[src/rtl/fac_pg1_pkg.sv]
// Shared definitions for the PWM speed link: decoder FSM states and speed code width.
// The PWM generator on the other end of the link uses the same speed width.
package fac_pg1_pkg;

  localparam int SPEED_W = 4;

  typedef enum logic [1:0] {
    WAIT_RISE = 2'd0,
    HIGH      = 2'd1,
    LOW       = 2'd2
  } state_t;

endpackage

[src/rtl/pwm_edge_sync.sv]
// Two-flop synchronizer for the PWM pin plus single-cycle rise/fall strobes
// derived from the synchronized level.
module pwm_edge_sync (
  input  logic clk,
  input  logic rst,
  input  logic pwm_in,
  output logic level,
  output logic rise,
  output logic fall
);

  logic [1:0] sync_reg;
  logic       prev_reg;

  always_ff @(posedge clk) begin
    if (rst) begin
      sync_reg <= 2'b00;
      prev_reg <= 1'b0;
    end else begin
      sync_reg <= {sync_reg[0], pwm_in};
      prev_reg <= sync_reg[1];
    end
  end

  assign level = sync_reg[1];
  assign rise  = sync_reg[1] & ~prev_reg;
  assign fall  = ~sync_reg[1] & prev_reg;

endmodule

[src/rtl/pwm_speed_decoder.sv]
// Measures PWM period and high time, converts the duty to a 4-bit speed code,
// and reports lock, sticky period error and stuck-line timeouts.
module pwm_speed_decoder
  import fac_pg1_pkg::*;
#(
  parameter int PERIOD = 1024,
  parameter int TOL    = 32,
  parameter int CNT_W  = 16
) (
  input  logic               clk,
  input  logic               rst,
  input  logic               pwm_in,
  output logic [SPEED_W-1:0] speed,
  output logic               valid,
  output logic               locked,
  output logic               err
);

  localparam int STEP  = PERIOD / 16;
  localparam int SHIFT = $clog2(STEP);
  localparam logic [CNT_W-1:0] CNT_MAX  = {CNT_W{1'b1}};
  localparam logic [CNT_W-1:0] TIMEOUT  = CNT_W'(2 * PERIOD);
  localparam logic [CNT_W-1:0] LO_LIM   = CNT_W'(PERIOD - TOL);
  localparam logic [CNT_W-1:0] HI_LIM   = CNT_W'(PERIOD + TOL);
  localparam logic [CNT_W-1:0] CODE_MAX = CNT_W'(2 ** SPEED_W - 1);

  logic level, rise, fall;

  pwm_edge_sync u_sync (
    .clk    (clk),
    .rst    (rst),
    .pwm_in (pwm_in),
    .level  (level),
    .rise   (rise),
    .fall   (fall)
  );

  state_t             state_reg, state_next;
  logic [CNT_W-1:0]   period_cnt_reg, period_cnt_next;
  logic [CNT_W-1:0]   high_cnt_reg, high_cnt_next;
  logic [SPEED_W-1:0] speed_reg, speed_next;
  logic               valid_reg, valid_next;
  logic               locked_reg, locked_next;
  logic               err_reg, err_next;
  logic               to_done_reg, to_done_next;

  logic [CNT_W-1:0]   period_inc, high_inc, high_shift;
  logic [SPEED_W-1:0] duty_code;
  logic               timeout, in_tol;

  // Counters cover the cycles after the opening rise up to and including the
  // closing edge, so the incremented value is the true edge-to-edge distance.
  assign period_inc = (period_cnt_reg == CNT_MAX) ? period_cnt_reg : period_cnt_reg + CNT_W'(1);
  assign high_inc   = (high_cnt_reg == CNT_MAX) ? high_cnt_reg : high_cnt_reg + CNT_W'(1);
  assign timeout    = (period_inc >= TIMEOUT);
  assign in_tol     = (period_inc >= LO_LIM) && (period_inc <= HI_LIM);
  assign high_shift = high_cnt_reg >> SHIFT;
  assign duty_code  = (high_shift > CODE_MAX) ? {SPEED_W{1'b1}} : high_shift[SPEED_W-1:0];

  always_ff @(posedge clk) begin
    if (rst) begin
      state_reg      <= WAIT_RISE;
      period_cnt_reg <= '0;
      high_cnt_reg   <= '0;
      speed_reg      <= '0;
      valid_reg      <= 1'b0;
      locked_reg     <= 1'b0;
      err_reg        <= 1'b0;
      to_done_reg    <= 1'b0;
    end else begin
      state_reg      <= state_next;
      period_cnt_reg <= period_cnt_next;
      high_cnt_reg   <= high_cnt_next;
      speed_reg      <= speed_next;
      valid_reg      <= valid_next;
      locked_reg     <= locked_next;
      err_reg        <= err_next;
      to_done_reg    <= to_done_next;
    end
  end

  always_comb begin
    state_next      = state_reg;
    period_cnt_next = period_cnt_reg;
    high_cnt_next   = high_cnt_reg;
    speed_next      = speed_reg;
    valid_next      = 1'b0;
    locked_next     = locked_reg;
    err_next        = err_reg;
    to_done_next    = to_done_reg;

    case (state_reg)
      WAIT_RISE: begin
        if (rise) begin
          state_next      = HIGH;
          period_cnt_next = '0;
          high_cnt_next   = '0;
          to_done_next    = 1'b0;
        end else if (fall) begin
          period_cnt_next = '0;
          to_done_next    = 1'b0;
        end else if (timeout && !to_done_reg) begin
          // One report per quiet stretch; re-armed only by an edge.
          speed_next      = level ? {SPEED_W{1'b1}} : '0;
          valid_next      = 1'b1;
          locked_next     = 1'b0;
          period_cnt_next = '0;
          to_done_next    = 1'b1;
        end else begin
          period_cnt_next = period_inc;
        end
      end

      HIGH: begin
        if (fall) begin
          state_next      = LOW;
          period_cnt_next = period_inc;
          high_cnt_next   = high_inc;
        end else if (timeout) begin
          state_next      = WAIT_RISE;
          speed_next      = {SPEED_W{1'b1}};
          valid_next      = 1'b1;
          locked_next     = 1'b0;
          period_cnt_next = '0;
          high_cnt_next   = '0;
          to_done_next    = 1'b1;
        end else begin
          period_cnt_next = period_inc;
          high_cnt_next   = high_inc;
        end
      end

      LOW: begin
        if (rise) begin
          state_next      = HIGH;
          period_cnt_next = '0;
          high_cnt_next   = '0;
          if (in_tol) begin
            speed_next  = duty_code;
            valid_next  = 1'b1;
            locked_next = 1'b1;
          end else begin
            err_next    = 1'b1;
            locked_next = 1'b0;
          end
        end else if (timeout) begin
          state_next      = WAIT_RISE;
          speed_next      = '0;
          valid_next      = 1'b1;
          locked_next     = 1'b0;
          period_cnt_next = '0;
          high_cnt_next   = '0;
          to_done_next    = 1'b1;
        end else begin
          period_cnt_next = period_inc;
        end
      end

      default: begin
        state_next      = WAIT_RISE;
        period_cnt_next = '0;
        high_cnt_next   = '0;
      end
    endcase
  end

  assign speed  = speed_reg;
  assign valid  = valid_reg;
  assign locked = locked_reg;
  assign err    = err_reg;

endmodule

[config.mk]
export PLATFORM = ihp-sg13g2
export DESIGN_NAME = pwm_speed_decoder
export DESIGN_NICKNAME = d
export VERILOG_FILES = /design/src/rtl/fac_pg1_pkg.sv /design/src/rtl/pwm_edge_sync.sv /design/src/rtl/pwm_speed_decoder.sv
export SDC_FILE = /design/constraint.sdc
export NUM_CORES = 1
export LEC_CHECK = 0
export ABC_AREA = 0
export BUFFER_PORTS_ARGS = -buffer_cell sg13g2_buf_2
export CORE_UTILIZATION = 36
export DETAILED_ROUTE_END_ITERATION = 10
export GPL_ROUTABILITY_DRIVEN = 0
export GPL_TIMING_DRIVEN = 0
export PLACE_DENSITY = 0.59
export SETUP_SLACK_MARGIN = 0.1
export SLEW_MARGIN = 20
export SYNTH_ARGS = -nofsm -noshare
export SYNTH_HDL_FRONTEND = slang
export SYNTH_SLANG_ARGS = --single-unit
export TNS_END_PERCENT = 50
[constraint.sdc]
create_clock -name clk -period 2.65 [get_ports clk]
set_input_delay 0.265 -clock clk [delete_from_list [all_inputs] [get_ports clk]]
set_output_delay 0.265 -clock clk [all_outputs]
set_load 0.01 [all_outputs]
# Yosys cells after proc, flatten, opt, wreduce, memory -nomap -nowiden
# Cells that the tools add are included.
[word_totals]
ramBits = 0
memories = 0
register_bits = 45
wordCells = 98
input_bits = 3
output_inout_bits = 7
romBits = 0
latch_bits = 0
[classes]
n_addsub = 2
n_mul = 0
n_bitwise = 5
reduce_logical = 10
eq_ne = 14
div = 0
order_cmp = 4
mux = 53
n_shift = 0
[op_table]
columns = ["op", "count"]
rows = [
  ["$mux 16", 13],
  ["$pmux 16 s3", 2],
  ["$mux 4", 10],
  ["$add 16x1->16 const B", 2],
  ["$eq 16x16->1 const B", 2],
  ["$mux 1", 19],
  ["$ge 16x10->1 const B", 1],
  ["$ge 16x12->1 const B", 1],
  ["$le 16x11->1 const B", 1],
  ["$ne 2x2->1 const B", 7],
  ["$pmux 4 s3", 1],
  ["$gt 10x4->1 const B", 1],
  ["$pmux 1 s3", 3],
  ["$mux 2", 4],
  ["$reduce_and 8->1", 1],
  ["$ne 3x3->1 const B", 2],
  ["$pmux 2 s3", 1],
  ["$reduce_and 5->1", 1],
  ["$ne 4x4->1 const B", 1],
  ["$reduce_and 4->1", 1],
  ["$not 1->1", 3],
  ["$reduce_and 3->1", 1],
  ["$reduce_bool 3->1", 1],
  ["$and 1x1->1", 2],
  ["other kinds (6)", 7],
]

# Longest topological paths before layout
# Gate-level depths: netlist of run 1.
[logic_depth]
word_depth = 8
ltp_mapped = 9
depth_no_buf = 6

# Modules after synthesis
# From an unflattened synthesis of run 1, not the netlist that was laid out.
[unflattened]
cells_unflattened = 309
hier_area_um2 = 4820.7
[by_module_without_submodules]
columns = ["module", "seq_area_each_um2", "cells_per_inst", "n_inst", "area_per_inst_um2"]
rows = [
  ["pwm_speed_decoder", 2057.5, 300, 1, 4610.2],
  ["pwm_edge_sync", 147.0, 9, 1, 210.5],
]

# Worst setup path before layout of run 1
# Ideal clock, no wire load.
[synth_path]
path_type = "register to register"
start = "register period_cnt_reg[0]"
end = "register high_cnt_reg[14]"
slack_ns = 1.304
required_time_ns = 2.512
n_path_buf = 2
setup_time_ns = 0.138
period_less_slack_ns = 1.346
arrival_time_ns = 1.208
stages_incl_launch_ff = 9
path_cell_list = "dfrbpq_1 -> and4_2 -> nand4_1 -> buf_2 -> a21o_1 -> a21oi_2 -> buf_8 -> nand3_1 -> a221oi_1"
[synth_via]
elab_chain_len = 6
elab_cells_between_ends = 9
classes_between = "1 x add/sub; 1 x order compare; 2 x eq/ne; 4 x mux; 1 x reduce/logical"
[synth_rtl]
columns = ["item", "line", "text"]
rows = [
  ["start: declaration", "pwm_speed_decoder.sv:39", "logic [CNT_W-1:0] period_cnt_reg, period_cnt_next;"],
  ["start signal: assignment", "pwm_speed_decoder.sv:72", "period_cnt_reg <= period_cnt_next;"],
  ["$add 16x1->16 or $eq 16x16->1 (tied branches)", "pwm_speed_decoder.sv:53", "assign period_inc = (period_cnt_reg == CNT_MAX) ? period_cnt_reg : period_cnt_reg + CNT_W'(1);"],
  ["$mux 16 (*)", "pwm_speed_decoder.sv:53", ""],
  ["$ge 16x12->1 (*)", "pwm_speed_decoder.sv:55", "assign timeout = (period_inc >= TIMEOUT);"],
  ["$mux 16", "pwm_speed_decoder.sv:119", "end else if (timeout) begin"],
  ["$mux 16", "pwm_speed_decoder.sv:115", "if (fall) begin"],
  ["$pmux 16 s3", "pwm_speed_decoder.sv:92", "case (state_reg)"],
  ["end signal: assignment", "pwm_speed_decoder.sv:73", "high_cnt_reg <= high_cnt_next;"],
  ["end: declaration", "pwm_speed_decoder.sv:40", "logic [CNT_W-1:0] high_cnt_reg, high_cnt_next;"],
]
# Mark *: on every way between the ends. The rest lies on a longest branch, timed or not.
# A chain may end at the register's enable or synchronous reset.

# Worst setup path after layout of run 1
# Ends and elaborated chain as after synthesis.

==> results of run 1 <==
## stage by stage
stage / utilization (%) / std cells / hold WS (ns) / power [uW]
3_3_place_gp: 40.08 / 335 / 0.2477 / 985.8
6_report: 41.89 / 357 / 0.1810 / 1261
4_1_cts: 41.89 / 357 / 0.1682 / 1272
2_1_floorplan: - / 326 / 0.2464 / 974.8
5_1_grt: 41.89 / 357 / 0.1529 / 1307
3_5_place_dp: 40.68 / 345 / 0.2502 / 988.7
## cell type report
type	count	area, um^2	share of cell area [%]
clock inverters	3	16.33	0.3207
inverters	20	108.9	2.138
clock buffers	9	130.6	2.566
tie cells	45	326.6	6.415
flip-flops and latches	45	2205	43.30
plain buffers	11	107.1	2.103
repair buffers	19	154.2	3.029
multi-input cells	205	2043	40.13
## worst paths after layout
| check | startpoint | to | slack, ns |
|---|---|---|---|
| min reg2reg | u_sync.sync_reg[0]$_SDFF_PP0_ | u_sync.sync_reg[1]$_SDFF_PP0_ | 0.26 |
| max reg2reg | period_cnt_reg[0]$_SDFF_PP0_ | high_cnt_reg[14]$_SDFFE_PP0P_ | 0.92 |
| min | pwm_in | u_sync.sync_reg[0]$_SDFF_PP0_ | 0.18 |
| max | period_cnt_reg[0]$_SDFF_PP0_ | high_cnt_reg[14]$_SDFFE_PP0P_ | 0.92 |
## worst max-delay path: stages (launching register included)
cell	delay (ns)
dfrbpq_1	0.23
and4_2	0.23
nand4_1	0.12
buf_2	0.15
a21o_1	0.16
a21oi_2	0.15
buf_8	0.12
buf_1	0.15
nand3_1	0.12
a221oi_1	0.16
## placed cells by master (no fill, tap or decap), drive strengths merged, types with 4 or more instances in the layout
master / Yosys / layout
buf: 11 / 39
nor4: 10 / 10
dfrbpq: 45 / 45
inv: 20 / 23
xnor2: 7 / 7
nor2b: 11 / 11
a221oi: 11 / 11
tiehi: 1 / 45
nor2: 19 / 19
nand3: 11 / 11
nand2: 21 / 21
nor3: 21 / 21
and2: 13 / 13
and3: 5 / 5
a21oi: 36 / 36
or2: 4 / 4
and4: 8 / 8
o21ai: 14 / 14
## per-layer routing
layer	GRT usage, %	part of all wire [%]	vias up	routed length (um)
Metal1	-	-	1145	-
Metal3	8.166	45	47	3256
Metal5	0	0	-	0
Metal4	0	2.7	0	192
Metal2	12.59	52	952	3789
## power by group through the flow
stage	sequential (uW)	clock, uW	combinational (uW)
3_3_place_gp	943	0	42.9
4_1_cts	930	296	45.6
3_5_place_dp	943	0	45.4
5_1_grt	930	325	52.8
2_1_floorplan	942	0	32.7
6_report	931	283	46.5
## cell families (layout without fill, tap and decap cells)
logic type                Yosys count  count (layout)  synth area share (%)
AOI/OAI and AO/OA                  64              64                 14.69
xor gates and xnor gates            8               8                 2.597
buffers and inverters              31              62                 4.830
DFF                                45              45                 49.31
other                               1              45                0.1623
and+or+nand+nor                   133             133                 28.41
==> flow_metrics.tcl, run 1 <==
set metrics [dict create \
    ant_nets 0 \
    path_class "flip-flop to flip-flop" \
    cts_made_buffers 9 \
    setup_tns_ns 0 \
    place_hpwl_um 5386 \
    yosysTopAreaCell "dfrbpq_1" \
    drt_wl_total_um 7238 \
    reg2reg_depth 9 \
    max_slew_margin_pct 86.85 \
    synthDistinctLibCells 34 \
    cts_setup_buffers 0 \
    p_int_uw 1069 \
    synth.area.top_cells "dfrbpq_1 (49%), a21oi_1 (7.1%), nor3_1 (4.3%)" \
    rsz0062_at_grt "no" \
    grt_pass1_wl_um 12410 \
    worstSetupEndpointType "flip-flop" \
    layout_min_cycle_time_ns 1.735 \
    syn2layout_area_growth_pct 13.88 \
    cts_tree "done" \
    fin_worst_skew_ns 0.006426 \
    setup_slack_ns 0.9154 \
    switching_share_pct 15.18 \
    slew_viol_final 0 \
    holdPathStages 2 \
    drive_gt1_share_pct 8.403 \
    drt_iter0_markers 163 \
    final_area_um2 5091 \
    syn_area_per_cell_um2 15.85 \
    tap_cells 0 \
    grt_pass1_vias 2143 \
    hold_buffers 0 \
    synth_top_area_share_pct 49.31 \
    status "finished, final reports clean" \
    cts_sinks 45 \
    yosysWarnings 1 \
    grt_start_max_net_pins 9 \
    start_kind "flip-flop" \
    core-area_um2 12150 \
    power.switching_uw 191.3 \
    tightest_slew_ns 0.3298 \
    arrival_ns 1.83 \
    finalSetupViolations 0 \
    vias 2144 \
    yosysSeqAreaShare_pct 49.31 \
    finish.net_count 359 \
    seqPwrFrac_pct 73.8 \
    cts_root_buf "buf_4" \
    antenna_found_initial 0 \
    synthTopCellsByCount "dfrbpq_1 (45), a21oi_1 (35), nor3_1 (21)" \
    start_util_pct 36.78 \
    maxCapViolations 0 \
    insertion_delay_ns 0.24 \
    power_frac_comb_pct 3.7 \
    cts_htree_levels 3 \
    die_y_um 146.4 \
    place_ws_ns 0.9228 \
    worstHoldPathType "input port to flip-flop" \
    die_area_um2 21440 \
    hold_violations 0 \
    dpl_cell_area_um2 4944 \
    first_pass_iters 4 \
    post-synth-top-count-cell "dfrbpq_1" \
    syn_inst 282 \
    max_freq_mhz 576.5 \
    ios 10 \
    cp_max_fo 8 \
    synthesis.area_um2 4471 \
    die_x_um 146.4 \
    post_cts_resized 0 \
    wl_per_cell_um 20.27 \
    io_buffers 9 \
    nFillCells 758 \
    p_per_area_nw_per_um2 247.6 \
    placementRows 29 \
    drv_fanout 0 \
    fin_crit_sh_pct 65.46 \
    p_leak_uw 0.4560 \
    n_antenna_cell 0 \
    peakVddDrop_mv 3.034 \
    grtUsageTotal_pct 5.057 \
    ys_ff_latch 45 \
    clock_path_buffers 2 \
    clk_pin_slew_ns 0.05 \
    drc 0 \
    synth_top_flop_cell "dfrbpq_1" \
    p_clk_share_pct 22.5 \
    crit_required_ns 2.74 \
    overflow 0 \
    avgViaCountPerCell 6.006 \
]
No activity file was read; power rests on OpenSTA's default activity.
==> run 2, diff against run 1 <==
clock period = 1.65 ns   (was 2.65 ns; I/O delays follow)
==> flow_metrics.tcl, run 2 (synthesized netlist as in run 1, its figures left out) <==
set metrics [dict create \
    die_y_um 146.4 \
    cp_max_fo 6 \
    reg2reg_depth 9 \
    die_area_um2 21440 \
    nFillCells 750 \
    wl_per_cell_um 20.02 \
    tightest_slew_ns 0.3305 \
    drive_gt1_share_pct 12.20 \
    rsz0062_at_grt "yes" \
    grtUsageTotal_pct 5.099 \
    cts_tree "done" \
    first_pass_iters 4 \
    holdPathEnd "u_sync.sync_reg[0]$_SDFF_PP0_" \
    drt_wl_total_um 7387 \
    setup_slack_ns 0.2081 \
    cts_root_buf "buf_4" \
    drt_iter0_markers 188 \
    setup_tns_ns 0 \
    overflow 0 \
    ios 10 \
    antenna_found_initial 0 \
    vias 2167 \
    slew_viol_final 0 \
    insertion_delay_ns 0.23 \
    ant_nets 0 \
    finish.utilization_pct 43.02 \
    regToRegEndpoint "speed[1]$_SDFFE_PP0P_" \
    place_ws_ns -0.07723 \
    layout_min_cycle_time_ns 1.442 \
    mostFrequentLayoutCell "tiehi" \
    cts_made_buffers 9 \
    worstSetupEndpointType "flip-flop" \
    place_hpwl_um 5386 \
    peakVddDrop_mv 3.517 \
    p_total_uw 2030 \
    layout_common_cells "tiehi (45), dfrbpq_1 (38), a21oi_1 (34)" \
    cts_sinks 45 \
    n_antenna_cell 0 \
    tap_cells 0 \
    status "finished, final reports clean" \
    drv_fanout 0 \
    hold_ws_ns 0.08089 \
    r2r-start "period_cnt_reg[0]$_SDFF_PP0_" \
    fin_crit_sh_pct 87.39 \
    placementRows 29 \
    path_class "flip-flop to flip-flop" \
    maxCapViolations 0 \
    start_util_pct 36.78 \
    io_buffers 9 \
    p_per_area_nw_per_um2 388.2 \
    arrival_ns 1.54 \
    syn2layout_area_growth_pct 16.96 \
    worstHoldPathType "input port to flip-flop" \
    clock_path_buffers 2 \
    finish.net_count 371 \
    core-area_um2 12150 \
    p_leak_uw 0.4493 \
    holdPathStages 2 \
    avgViaCountPerCell 5.873 \
    grt_pass1_vias 2160 \
    reg2reg_slack_ns 0.21 \
    max_freq_mhz 693.5 \
    clk_pin_slew_ns 0.05 \
    die_x_um 146.4 \
    grt_pass1_wl_um 12530 \
    hp-start "pwm_in" \
    hold_buffers 0 \
    crit_required_ns 1.75 \
    drc 0 \
    cts_htree_levels 3 \
    finalSetupViolations 0 \
    start_kind "flip-flop" \
    ff_latch_area_um2 2217 \
    hold_violations 0 \
    max_slew_margin_pct 86.82 \
    crit_path_start "period_cnt_reg[0]$_SDFF_PP0_" \
    multi_input_area_um2 2048 \
    grt_start_max_net_pins 9 \
    fin_worst_skew_ns 0.004566 \
]
==> run 2: cell types whose count changed in the layout (fill, tap and decap cells not counted) <==
cell | before | now
a21oi_1 | 35 | 34
a21oi_2 | 1 | 2
buf_1 | 17 | 22
buf_2 | 11 | 16
buf_4 | 10 | 11
buf_8 | 1 | 2
dfrbpq_1 | 45 | 38
dfrbpq_2 | 0 | 7
==> run 2: critical path, stage by stage, from the launching register on <==
cell and delay [ns]:
dfrbpq_2 0.21, and4_2 0.21, nand4_1 0.12, buf_2 0.12, buf_1 0.07, and2_1 0.07
buf_2 0.10, nor4_1 0.15, or2_1 0.16, a221oi_1 0.09
==> run 2: report_power, final <==
part	total [uW]	switching, uW	internal, uW
clock network	453	247	206
registers	1500	7.47	1490
logic	80.0	52.7	27.3
total	2030	307	1720
==> run 2: how the worst max path moves through the flow <==
stage	cells past startpoint	slack, ns	endpoint
floorplan	8	0.30	high_cnt_reg[14]$_SDFFE_PP0P_
global route	8	0.08	high_cnt_reg[5]$_SDFFE_PP0P_
detailed placement	9	-0.08	high_cnt_reg[14]$_SDFFE_PP0P_
CTS	9	0.10	high_cnt_reg[14]$_SDFFE_PP0P_
global placement	8	0.1	high_cnt_reg[14]$_SDFFE_PP0P_
finish	9	0.21	speed[1]$_SDFFE_PP0P_
==> run 2: routing by layer <==
metal | track usage (%) | vias to the layer above | wire, um
Metal5 | 0 | - | 0
Metal4 | 0 | 0 | 260
Metal2 | 12.74 | 950 | 3878
Metal3 | 8.199 | 51 | 3247
Metal1 | - | 1166 | -
==> run 2: timing repair <==
| item | 4_1_cts | 5_1_grt |
|---|---|---|
| pin swaps | 2 | 7 |
| resized for setup | 4 | 14 |
| endpoints found under the setup margin | 13 | 23 |
| setup buffers | 2 | 10 |
==> run 2: area by class of cell <==
| type | instances | share of cell area [%] |
|---|---|---|
| plain buffers | 11 | 2.117 |
| clock buffers | 9 | 2.498 |
| clock inverters | 3 | 0.3123 |
| inverters | 20 | 2.082 |
| multi-input cells | 205 | 39.17 |
| flip-flops and latches | 45 | 42.40 |
| tie cells | 45 | 6.246 |
| repair buffers | 31 | 5.170 |
==> run 2: through the flow <==
step / std cells / area [um^2]
global placement: 335 / 4872
floorplan: 326 / 4790
CTS: 359 / 5113
global route: 369 / 5229
finish: 369 / 5229
detailed placement: 345 / 4944
==> run 3, diff against run 2 <==
--- a/config.mk
+++ b/config.mk
@@ -9,3 +9,3 @@
 export BUFFER_PORTS_ARGS = -buffer_cell sg13g2_buf_2
-export CORE_UTILIZATION = 36
+export CORE_UTILIZATION = 45
 export DETAILED_ROUTE_END_ITERATION = 10
@@ -13,3 +13,3 @@
 export GPL_TIMING_DRIVEN = 0
-export PLACE_DENSITY = 0.59
+export PLACE_DENSITY = 0.7
 export SETUP_SLACK_MARGIN = 0.1
--- a/constraint.sdc
+++ b/constraint.sdc
@@ -3,2 +3,2 @@
 set_output_delay 0.165 -clock clk [all_outputs]
-set_load 0.01 [all_outputs]
+set_load 0.005 [all_outputs]
==> flow_metrics.tcl, run 3 (synthesized netlist as in run 1, its figures left out) <==
set metrics [dict create \
    drive_gt1_share_pct 12.93 \
    drt_iter0_markers 169 \
    seqPwrFrac_pct 73.7 \
    dpl_cell_area_um2 4944 \
    fin_crit_sh_pct 90.61 \
    arrival_ns 1.59 \
    metal4_length_um 139 \
    p_leak_uw 0.2686 \
    place_ws_ns -0.05908 \
    post-place-cells 345 \
    drt_wl_total_um 7517 \
    crit_required_ns 1.74 \
    drv_fanout 0 \
    cts_sinks 45 \
    rsz0062_at_grt "no" \
    grt_pass1_vias 2137 \
    fin_worst_skew_ns 0.009507 \
    grtUsageTotal_pct 5.895 \
    syn2layout_area_growth_pct 19.24 \
    wl_metal3_um 3127 \
    fin_cells 379 \
    avgViaCountPerCell 5.810 \
    peakVddDrop_mv 3.942 \
    finalSetupViolations 0 \
    core-area_um2 9390 \
    insertion_delay_ns 0.24 \
    path_class "flip-flop to flip-flop" \
    cts_htree_levels 3 \
    ios 10 \
    cts_root_buf "buf_4" \
    overflow 0 \
    n_antenna_cell 0 \
    reg2reg_slack_ns 0.15 \
    slew_viol_final 0 \
    layout_common_cells "tiehi (45), dfrbpq_1 (37), a21oi_1 (34)" \
    finish.utilization_pct 56.77 \
    setup_slack_ns 0.1550 \
    max_slew_margin_pct 85.91 \
    io_buffers 9 \
    grt_start_max_net_pins 9 \
    cts_tree "done" \
    finish.net_count 381 \
    cts_made_buffers 9 \
    vias 2202 \
    clock_path_buffers 2 \
    hold_violations 0 \
    p_clk_share_pct 22.2 \
    power.switching_uw 307.3 \
    ant_nets 0 \
    worstHoldPathType "input port to flip-flop" \
    maxCapViolations 0 \
    placementRows 25 \
    die_x_um 134.7 \
    grt_pass1_wl_um 12110 \
    die_y_um 134.7 \
    hold_buffers 0 \
    setup_tns_ns 0 \
    tap_cells 0 \
    place_hpwl_um 5334 \
    wirelength_metal2_um 4249 \
    final_area_um2 5331 \
    p_per_area_nw_per_um2 381.2 \
    worstSetupEndpointType "flip-flop" \
    max_freq_mhz 668.9 \
    antenna_found_initial 0 \
    p_int_uw 1725 \
    drc 0 \
    wl_per_cell_um 19.83 \
    die_area_um2 18140 \
    tightest_slew_ns 0.3534 \
    layout_min_cycle_time_ns 1.495 \
    clk_pin_slew_ns 0.04 \
    start_util_pct 47.61 \
    power_frac_comb_pct 4.1 \
    nFillCells 544 \
    first_pass_iters 4 \
    start_kind "flip-flop" \
    cp_max_fo 8 \
    switching_share_pct 15.12 \
    mostFrequentLayoutCell "tiehi" \
    status "finished, final reports clean" \
]
run 3: changes by cell type in the layout (fill, tap and decap cells not counted), moves of 2 or more:
cell | before | now
buf_1 | 22 | 33
nor3_1 | 21 | 18
buf_2 | 16 | 14
nor3_2 | 0 | 3
buf_4 | 11 | 13
run 3: critical path, cell delays in order, from the launching register on:
cell	delay (ns)
dfrbpq_2	0.20
and4_2	0.21
nand4_1	0.11
buf_2	0.12
a21o_1	0.15
a21oi_2	0.12
buf_8	0.10
buf_4	0.10
nand3_1	0.08
a221oi_1	0.15
run 3: layer usage:
| layer | up-vias | track usage, % | part of all wire [%] |
|---|---|---|---|
| Metal2 | 989 | 15.58 | 57 |
| Metal4 | 0 | 0 | 1.8 |
| Metal5 | - | 0 | 0 |
| Metal1 | 1184 | - | - |
| Metal3 | 29 | 8.791 | 42 |
run 3: repair_timing:
action                                  4_1_cts  5_1_grt
resized for setup                             3       19
setup buffers                                 6       16
pin swaps                                     3       11
hold endpoints to repair                      0        0
endpoints found under the setup margin        9       25
run 3: power by group through the flow:
stage / Combinational [uW] / Sequential [uW] / Clock [uW]
after floorplan: 52.5 / 1510 / 0
after global placement: 66.6 / 1510 / 0
after detailed placement: 72.2 / 1520 / 0
after CTS: 72.8 / 1500 / 468
after global routing: 94.2 / 1500 / 504
final: 83.4 / 1500 / 451
run 3: stage by stage:
step / hold WS (ns) / power [uW]
global placement: 0.2577 / 1581
CTS: 0.06444 / 2036
floorplan: 0.2237 / 1565
global route: 0.05249 / 2094
finish: 0.07664 / 2032
detailed placement: 0.2590 / 1587
run 3: area by class of cell:
type	count	area (um^2)	share of cell area (%)
clock inverters	3	16.33	0.3063
plain buffers	11	116.1	2.178
inverters	20	108.9	2.042
flip-flops and latches	45	2219	41.63
multi-input cells	205	2081	39.04
tie cells	45	326.6	6.127
repair buffers	41	332.0	6.229
clock buffers	9	130.6	2.451
run 3: final timing paths:
kind	from	depth (start not counted)	end
hold / removal	pwm_in	2	u_sync.sync_reg[0]$_SDFF_PP0_
hold reg to reg	u_sync.sync_reg[0]$_SDFF_PP0_	1	u_sync.sync_reg[1]$_SDFF_PP0_
setup reg to reg	period_cnt_reg[1]$_SDFF_PP0_	9	high_cnt_reg[14]$_SDFFE_PP0P_
setup / recovery	period_cnt_reg[1]$_SDFF_PP0_	9	high_cnt_reg[14]$_SDFFE_PP0P_
